$ cat config.mk
export PLATFORM = ihp-sg13g2
export DESIGN_NAME = fetch_stage
export DESIGN_NICKNAME = d
export VERILOG_FILES = /design/src/rtl/fetch_stage_pkg.sv /design/src/rtl/fetch_stage_adder.sv /design/src/rtl/fetch_stage.sv
export SDC_FILE = /design/constraint.sdc
export NUM_CORES = 1
export LEC_CHECK = 0
export ABC_AREA = 1
export BUFFER_PORTS_ARGS = -buffer_cell sg13g2_buf_2
export CORE_MARGIN = 20
export CORE_UTILIZATION = 46
export DETAILED_ROUTE_END_ITERATION = 8
export PLACE_DENSITY = 0.91
export REMOVE_ABC_BUFFERS = 1
export SLEW_MARGIN = 20
export SYNTH_ARGS = -nofsm -noshare
export SYNTH_HDL_FRONTEND = slang
export SYNTH_SLANG_ARGS = --single-unit
$ cat constraint.sdc
create_clock -name clk -period 2.3 [get_ports clk]
set_clock_uncertainty 0.05 [all_clocks]
set_input_delay 0 -clock clk [delete_from_list [all_inputs] [get_ports clk]]
set_output_delay 0 -clock clk [all_outputs]
set_load 0.01 [all_outputs]
$ cat src/rtl/fetch_stage_pkg.sv
// Shared defaults and next-PC selection helper for the instruction-fetch stage.
package fetch_stage_pkg;

  localparam int unsigned PC_W_DEFAULT      = 32;
  localparam int unsigned INSTR_W_DEFAULT   = 32;
  localparam logic [31:0] RESET_PC_DEFAULT  = 32'h0000_0000;
  localparam logic [31:0] NOP_INSTR_DEFAULT = 32'h0000_0000;  // sll $0,$0,0

  typedef enum logic [1:0] {
    PC_SEL_SEQ    = 2'd0,
    PC_SEL_BRANCH = 2'd1,
    PC_SEL_JUMP   = 2'd2
  } pc_sel_e;

  // Jump outranks a taken branch when decode raises both.
  function automatic pc_sel_e pc_select(input logic jump, input logic branch);
    if (jump)        return PC_SEL_JUMP;
    else if (branch) return PC_SEL_BRANCH;
    else             return PC_SEL_SEQ;
  endfunction

endpackage

$ cat src/rtl/fetch_stage_adder.sv
// Generic unsigned adder; result truncated to outw bits, carry-out discarded.
module fetch_stage_adder #(
  parameter int inw1 = 32,
  parameter int inw2 = 1,
  parameter int outw = inw1
) (
  input  logic [inw1-1:0] a_i,
  input  logic [inw2-1:0] b_i,
  output logic [outw-1:0] sum_o
);

  assign sum_o = outw'(a_i) + outw'(b_i);

endmodule

$ cat src/rtl/fetch_stage.sv
// Instruction-fetch stage: PC register, next-PC mux and the IF/ID pipeline register.
module fetch_stage
  import fetch_stage_pkg::*;
#(
  parameter int                 PC_W      = PC_W_DEFAULT,
  parameter int                 INSTR_W   = INSTR_W_DEFAULT,
  parameter logic [PC_W-1:0]    RESET_PC  = PC_W'(RESET_PC_DEFAULT),
  parameter logic [INSTR_W-1:0] NOP_INSTR = INSTR_W'(NOP_INSTR_DEFAULT)
) (
  input  logic               clk,
  input  logic               reset,
  input  logic               StallF,
  input  logic               StallD,
  input  logic               FlushD,
  input  logic               PCSrcD,
  input  logic               JumpD,
  input  logic [PC_W-1:0]    PCBranchD,
  input  logic [PC_W-1:0]    PCJumpD,
  input  logic [INSTR_W-1:0] InstrF,
  output logic [PC_W-1:0]    PCF,
  output logic [INSTR_W-1:0] InstrD,
  output logic [PC_W-1:0]    PCp1D,
  output logic               ValidD
);

  logic [PC_W-1:0]    pc_q, pc_d;
  logic [PC_W-1:0]    pcp1_f;
  logic [PC_W-1:0]    pc_next;
  pc_sel_e            pc_sel;

  logic [INSTR_W-1:0] instr_q, instr_d;
  logic [PC_W-1:0]    pcp1_q, pcp1_d;
  logic               valid_q, valid_d;

  fetch_stage_adder #(
    .inw1 (PC_W),
    .inw2 (1),
    .outw (PC_W)
  ) u_pc_inc (
    .a_i   (pc_q),
    .b_i   (1'b1),
    .sum_o (pcp1_f)
  );

  always_comb begin
    pc_sel  = pc_select(JumpD, PCSrcD);
    pc_next = pcp1_f;
    case (pc_sel)
      PC_SEL_JUMP:   pc_next = PCJumpD;
      PC_SEL_BRANCH: pc_next = PCBranchD;
      default:       pc_next = pcp1_f;
    endcase
  end

  // A stalled PC ignores any redirect presented in the same cycle.
  always_comb begin
    pc_d = pc_next;
    if (StallF) pc_d = pc_q;
  end

  always_comb begin
    instr_d = instr_q;
    pcp1_d  = pcp1_q;
    valid_d = valid_q;
    if (FlushD) begin
      instr_d = NOP_INSTR;
      pcp1_d  = '0;
      valid_d = 1'b0;
    end else if (!StallD) begin
      instr_d = InstrF;
      pcp1_d  = pcp1_f;
      valid_d = 1'b1;
    end
  end

  always_ff @(posedge clk) begin
    if (reset) begin
      pc_q    <= RESET_PC;
      instr_q <= NOP_INSTR;
      pcp1_q  <= '0;
      valid_q <= 1'b0;
    end else begin
      pc_q    <= pc_d;
      instr_q <= instr_d;
      pcp1_q  <= pcp1_d;
      valid_q <= valid_d;
    end
  end

  assign PCF    = pc_q;
  assign InstrD = instr_q;
  assign PCp1D  = pcp1_q;
  assign ValidD = valid_q;

endmodule

=== Yosys cells after proc, flatten, opt, wreduce, memory -nomap -nowiden ===
Index checks and enable logic that the tools add are counted.
W data, S select, Z words.

* Register bits: 97
* Bits of input ports: 103
* Output and inout port bits: 97
* Word-level logic and storage cells: 11

* Add/sub/neg operators: 1
* Equality and inequality tests: 2
* Muxes and demuxes: 3
* Reductions and logical operators: 1

{| class="wikitable"
|+ Operator list
! operator !! count
|-
| $pmux W32 S2 || 1
|-
| $add A32 B1 Y32 const B || 1
|-
| $eq A2 B1 Y1 const B || 1
|-
| $eq A2 B2 Y1 const B || 1
|-
| $mux W2 || 1
|-
| $reduce_or A2 Y1 || 1
|-
| $mux W1 || 1
|}

=== Longest topological paths before layout ===
Gate-level depths: netlist of run 1.

* Depth after elaboration: 4
* Depth in mapped cells: 15
* Mapped depth without buffers: 14

=== Cells and area by module ===
Synthesis of run 1 repeated with hierarchy kept, for this count alone.

* Cell total of the unflattened synthesis: 694
* Area total of the unflattened synthesis: 10037.2 um^2

{| class="wikitable"
|+ By module, submodules not included
! module !! instances !! cells an instance !! area an instance (um^2) !! sequential area each (um^2)
|-
| fetch_stage || 1 || 598 || 9108.3 || 4751.9
|-
| fetch_stage_adder || 1 || 96 || 928.9 || 0.0
|}

=== Least setup slack after synthesis of run 1 ===
No wires, ideal clock.

* Path type: reg-to-reg
* Start: reg pc_q[0] (netlist: PCF[0])
* End: reg pc_q[31] (netlist: PCF[31])
* Library setup time: 0.122 ns
* Arrival time: 2.033 ns
* Required time: 2.128 ns
* Setup slack: 0.095 ns
* Cell stages (with the launch flop): 16
* Path buffers: 1
* Period minus slack after synthesis: 2.205 ns
* Cells stage by stage: dfrbpq_1 > nand2_2 > nor3_2 > nand4_1 > nor3_2 > nand4_1 > nor3_2 > nand3_1 > nor3_2 > nand3_1 > buf_4 > nor3_2 > nand2_2 > nand2_1 > nand3_1 > a21oi_2

* Longest elaborated chain between the ends: 2

{| class="wikitable"
|+ RTL lines
! element !! RTL line !! source
|-
| from (decl) || fetch_stage.sv:26 || <nowiki>logic [PC_W-1:0] pc_q, pc_d;</nowiki>
|-
| from (signal assigned) || fetch_stage.sv:83 || <nowiki>pc_q <= pc_d;</nowiki>
|-
| $add A32 B1 Y32 || fetch_stage_adder.sv:12 || <nowiki>assign sum_o = outw'(a_i) + outw'(b_i);</nowiki>
|-
| $pmux W32 S2 || fetch_stage.sv:48 || <nowiki>case (pc_sel)</nowiki>
|}

Every way passes these cells.
A chain may end at the register's enable or synchronous reset.

=== Worst setup path after layout of run 1 ===
Ends and elaborated chain as after synthesis.

==> out/summary.txt, run 1 <==
r2r endpoint = PCF[31]
YS warnings = 1
worst r2r path cells = 15
Clock Sinks = 97
part of the cycle the worst path needs = 95.3%
average size of a mapped cell = 15.9 um2
Pleak = 393 nW
critical path class = reg -> reg
CP max FO = 4
Worst Setup SP = PCF[0]
WL/cell = 27.0 um
Fmax = 456 MHz
Metal4 wire len = 1520 um
Clk pwr share = 25.4%
synth unique cells = 23
Layout area overhead = 56.3%
fill count = 758
initial drt markers = 395
tap cells = 0
Cells after Synth = 552
DRC = 0
hold crit path type = in -> reg
Tmin final = 2.19 ns
switching share of power = 19.0%
Worst Setup EP = PCF[31]
max-cap violations = 0
CTS tree = done
placed cells = 864
R2R Path Start = PCF[0]
critical path launch point type = register
clock tree buffer depth = 2
vias per inst = 5.56
Placement Cell Area = 11400 um2
Max VDD drop = 0.00506 V
CTS buffer count = 17
Gate power share = 13.0%
max-fanout violation count = 1
H-tree levels = 4
net switching power = 0.000748 W
Final Slew Violations = 0
Non-Filler Instances = 1018
status = finished, violations left
WL Metal3 = 11300 um
initial antenna violation count = 0
All-Layer GR Usage = 11.4%
Final ANT Viol Nets = 0
vias = 5663
failing checks = fanout limit
Util after Layout = 75.4%
Initial DRT Pass Iterations = 4
mapped cell area = 8790 um2
Max Used Layer = Metal5
final net count = 1108
vias in the first global route = 5548
Reg power frac = 61.6%
DPL Wire Length = 18600 um
setup violators final = 0
Worst-Margin Slew = 0.552 ns
I/O Buffers = 199
endpoints failing hold = 0
Ports = 200
share of cells above drive strength 1 = 23.4%
RSZ-0062 raised after global routing = yes
sequential share of the synthesized area = 54.1%
wl on Metal2 = 14700 um
Crit. End Element = register
post-route cell area = 13700 um2
Starting Density = 48.2%
Slew Limit Headroom = 78.0%
multi-input logic area = 3200 um2
Root Driver = buf_4
final global-route overflow total = 0
final wirelength = 27500 um
row count = 35
Req. time, crit path = 2.45 ns
Internal = 0.00318 W
WP data arrival = 2.34 ns
Die ar. = 31800 um2
total power = 0.00393 W
die height = 178 um
Synth Flop Type = dfrbpq_1
diodes inserted = 0
largest net degree at the start of global routing = 17
Worst-Skew Late Latency = 0.33 ns
gpl congestion = 0.589
CORE AREA = 18200 um2
Die Width = 178 um
worst reg2reg setup slack = 0.11 ns
area taken by flip-flops and latches = 4760 um2
register bit total from synthesis = 97
Pwr Density = 286 nW/um2
first-pass GRT wire length = 40400 um
Min Hold Slack = 0.0659 ns
Worst-path clk slew = 0.04 ns
[cells in the final DEF (no fill, tap or decap), types with 5 or more instances in the layout]
| cell | instances |
|---|---|
| a221oi_1 | 55 |
| nand2_2 | 6 |
| nand3_1 | 7 |
| a21oi_1 | 75 |
| xnor2_1 | 14 |
| o21ai_1 | 75 |
| dlygate4sd3_1 | 103 |
| tiehi | 97 |
| nand2_1 | 35 |
| buf_1 | 76 |
| buf_2 | 200 |
| nor2_1 | 20 |
| buf_8 | 16 |
| dfrbpq_1 | 95 |
| nor3_2 | 5 |
| inv_1 | 111 |
[registers in the layout (all words and copies together) (netlist names)]
register	count
InstrD	32
PCF	32
PCp1D	32
ValidD	1
[cell usage after synthesis, types with 4 or more instances]
master / n / area, um2
dfrbpq_1: 97 / 4750
inv_1: 97 / 528
a21oi_1: 78 / 708
o21ai_1: 75 / 680
a221oi_1: 55 / 798
buf_1: 40 / 290
nand2_1: 39 / 283
nor2_1: 20 / 145
xnor2_1: 14 / 203
nand3_1: 7 / 63.5
nor3_2: 5 / 81.6
and2_1: 4 / 36.3
nand2b_1: 4 / 36.3
nor3_1: 4 / 36.3
[per-stage QoR]
| stage | setup slack (ns) | TNS [ns] |
|---|---|---|
| 6_report | 0.108 | 0 |
| 5_1_grt | -0.0954 | -0.340 |
| 4_1_cts | 0.0471 | 0 |
| 3_5_place_dp | -0.262 | -2.53 |
| 3_3_place_gp | -0.112 | -0.587 |
| 2_1_floorplan | 0.0188 | 0 |
[kinds of logic after synthesis]
family | after synthesis | share of synthesized area, %
and+or+nand+nor | 90 | 8.63
DFF | 97 | 54.1
buffers and inverters | 140 | 9.73
other | 1 | 0.0826
AOI/OAI and AO/OA | 210 | 25.2
xor gates and xnor gates | 14 | 2.31
[metal layers]
metal | vias to the layer above | track usage, %
Metal1 | 2797 | -
Metal2 | 2622 | 30.7
Metal3 | 240 | 16.1
Metal4 | 4 | 0.502
Metal5 | - | 0
[area by class of cell]
type,count,area share [%]
Clock buffer,17,2.85
Clock inverter,15,0.594
Inverter,98,3.91
Multi-Input combinational cell,314,23.3
Sequential cell,97,34.6
Tie cell,97,5.12
Timing Repair Buffer,380,29.6
[what timing repair did]
item                                    4_1_cts  5_1_grt
resized for setup                             0       10
setup buffers                                 6       14
pin swaps                                     5       12
hold buffers                                103        0
endpoints found under the setup margin       14       20
hold endpoints to repair                     64        0
[critical path, stage by stage, from the launching register on]
cell and delay [ns]:
dfrbpq_2 0.20, nand2_2 0.08, nor3_2 0.16, nand4_1 0.19, nor3_2 0.13, nand4_1 0.18
nor3_2 0.14, nand3_1 0.15, nor3_2 0.12, nand3_1 0.10, buf_4 0.10, nor3_2 0.14
nand2_2 0.09, nand2_2 0.04, nand3_1 0.11, a21oi_2 0.10
[how the worst min path moves through the flow]
stage | start | to | slack [ns] | cells past startpoint
2_1_floorplan | reset | PCF[0] | 0.006 | 1
3_3_place_gp | InstrF[30] | InstrD[30] | 0.12 | 3
3_5_place_dp | InstrF[20] | InstrD[20] | 0.12 | 3
4_1_cts | StallD | InstrD[23] | 0.06 | 4
5_1_grt | StallD | InstrD[23] | 0.08 | 4
6_report | StallD | InstrD[23] | 0.07 | 4
[power by group through the flow]
stage | logic, W | clock network [W] | registers, W
floorplan | 0.000149 | 0 | 0.00245
global placement | 0.000356 | 0 | 0.00244
detailed placement | 0.000365 | 0 | 0.00244
CTS | 0.000481 | 0.00101 | 0.00242
global route | 0.000555 | 0.00109 | 0.00242
finish | 0.000512 | 0.000999 | 0.00242
Note: power is estimated with default switching activity, not from simulation.
==> inputs of run 2 (changes only) <==
--- a/config.mk
+++ b/config.mk
@@ -5,12 +5,11 @@
 export SDC_FILE = /design/constraint.sdc
 export NUM_CORES = 1
 export LEC_CHECK = 0
-export ABC_AREA = 1
 export BUFFER_PORTS_ARGS = -buffer_cell sg13g2_buf_2
 export CORE_MARGIN = 20
-export CORE_UTILIZATION = 46
+export CORE_UTILIZATION = 47
 export DETAILED_ROUTE_END_ITERATION = 8
-export PLACE_DENSITY = 0.91
+export PLACE_DENSITY = 0.9
 export REMOVE_ABC_BUFFERS = 1
 export SLEW_MARGIN = 20
 export SYNTH_ARGS = -nofsm -noshare
==> out/summary.txt, run 2 <==
Worst Path Buf+Inv = 2
Fin Setup TNS = 0 ns
R2R Path Start = PCF[3]
worst r2r path cells = 7
status = finished, violations left
final wirelength = 30900 um
CTS buffer count = 17
register bit total from synthesis = 97
Pwr Density = 309 nW/um2
Tmin final = 2.18 ns
initial drt markers = 650
Clock Sinks = 97
r2r endpoint = PCF[24]
critical path class = reg -> reg
most frequent cells after synthesis = nand2_1 (102), dfrbpq_1 (97), a21oi_1 (92)
Pleak = 518 nW
YS warnings = 1
Fmax = 458 MHz
top-area cell type share of the netlist area = 47.1%
Cells after Synth = 671
Ports = 200
cell taking the most area after synthesis = dfrbpq_1
Max stage delay on crit path = 0.41 ns
Worst-Margin Slew = 0.390 ns
max-fanout violation count = 1
WL/cell = 28.8 um
vias per inst = 6.12
largest net degree at the start of global routing = 17
clock tree buffer depth = 2
mapped cell area = 10100 um2
Die Width = 186 um
average size of a mapped cell = 15.0 um2
critical path launch point type = register
Req. time, crit path = 2.43 ns
hold depth = 3
final net count = 1165
hold crit path type = in -> reg
cell chain of the critical path = buf_1, and4_1, nand3_1, nor4_1, xnor2_1, a221oi_1, dlygate4sd3_1
Worst-Skew Late Latency = 0.29 ns
cell family with most CP delay = simple AND/OR/NAND/NOR gates
Crit. End Element = register
Max VDD drop = 0.00966 V
largest cells by area after synthesis = dfrbpq_1 (47%), a21oi_1 (8.3%), nand2_1 (7.3%)
total power = 0.00451 W
worst reg2reg setup slack = 0.12 ns
I/O Buffers = 199
All-Layer GR Usage = 11.6%
first-pass GRT wire length = 45100 um
gpl congestion = 0.563
most common cell after layout, fill and taps aside = buf_2
Die ar. = 34800 um2
tap cells = 0
H-tree levels = 4
CORE AREA = 21000 um2
RSZ-0062 raised after global routing = no
max-cap violations = 0
DPL Wire Length = 22400 um
failing checks = fanout limit
synth unique cells = 32
hold path endpoint = PCF[11]
die height = 186 um
Starting Density = 48.1%
row count = 38
Layout area overhead = 44.7%
part of the cycle the worst path needs = 95.0%
vias = 6575
Final ANT Viol Nets = 0
initial antenna violation count = 0
HP Start = PCJumpD[11]
Worst-path clk slew = 0.03 ns
Final Slew Violations = 0
WP data arrival = 2.31 ns
Root Driver = buf_8
most frequent cells in the layout = buf_2 (200), nand2_1 (102), dfrbpq_1 (97), tiehi (97), a21oi_1 (92)
endpoints failing hold = 0
count leader, synth = nand2_1
share of cells above drive strength 1 = 20.5%
Slew Limit Headroom = 84.4%
setup violators final = 0
Post-CTS Resized = 0
Slowest cell on crit path = dlygate4sd3_1
final global-route overflow total = 0
vias in the first global route = 6169
Initial DRT Pass Iterations = 5
sequential share of the synthesized area = 47.1%
CTS tree = done
Synth Flop Type = dfrbpq_1
DRC = 0
CP max FO = 7
diodes inserted = 0
-- run 2: repair_timing --
item,4_1_cts,5_1_grt
hold buffers,80,0
setup buffers,0,2
setup endpoints to repair,0,1
hold endpoints to repair,61,0
-- run 2: cell families after synthesis --
logic type                count (synthesis)  share of synthesized area [%]
and+or+nand+nor                         266                           23.0
AOI/OAI and AO/OA                       184                           18.1
other                                     1                         0.0720
xor gates and xnor gates                 26                           3.74
buffers and inverters                    94                           7.45
muxes                                     3                          0.540
DFF                                      97                           47.1
-- run 2: through the flow --
stage	util, %	area (um2)	hold WS [ns]	cells	worst slack, ns
after floorplan	-	10100	0.00272	695	0.745
after global placement	59.4	12400	0.130	961	0.618
after detailed placement	59.4	12400	0.135	961	0.514
after CTS	69.6	14600	0.00106	1073	0.214
after global routing	69.6	14600	0.00439	1075	0.0318
final	69.6	14600	0.00559	1075	0.116
-- run 2: worst max path at each step --
stage               startpoint  slack [ns]  endpoint  cells after the start
CTS                    PCF[14]        0.21   PCF[24]                      6
floorplan               PCF[0]        0.74   PCF[23]                      5
global placement       PCF[14]        0.62   PCF[23]                      5
global route            PCF[1]        0.03   PCF[24]                      7
finish                  PCF[3]        0.12   PCF[24]                      7
detailed placement     PCF[14]        0.51   PCF[23]                      5
-- run 2: where the power goes --
group,switching (W),internal (W)
clock,0.000546,0.00106
sequential,0.0000481,0.00237
combinational,0.000253,0.000235
total,0.000847,0.00366
-- run 2: tightest hold or removal path, delay by kind of cell --
kind | cells | cell delay [ns]
AOI/OAI and AO/OA | 2 | 0.23
buffers and inverters | 1 | 0.05
-- run 2: cell type report --
class / count / area (um2)
Fill cell: 925 / 6360
Tie cell: 97 / 704
Sequential cell: 97 / 4750
Clock buffer: 17 / 749
Timing Repair Buffer: 348 / 3610
Multi-Input combinational cell: 479 / 4570
Clock inverter: 15 / 81.6
Inverter: 22 / 120
-- run 2: per-layer routing --
| metal | routed length (um) | up-vias | part of all wire [%] | GRT usage [%] |
|---|---|---|---|---|
| Metal1 | - | 3124 | - | - |
| Metal2 | 16200 | 3030 | 52 | 31.1 |
| Metal3 | 12400 | 413 | 40 | 16.5 |
| Metal4 | 2280 | 8 | 7.4 | 0.575 |
| Metal5 | 67 | - | 0.22 | 0 |
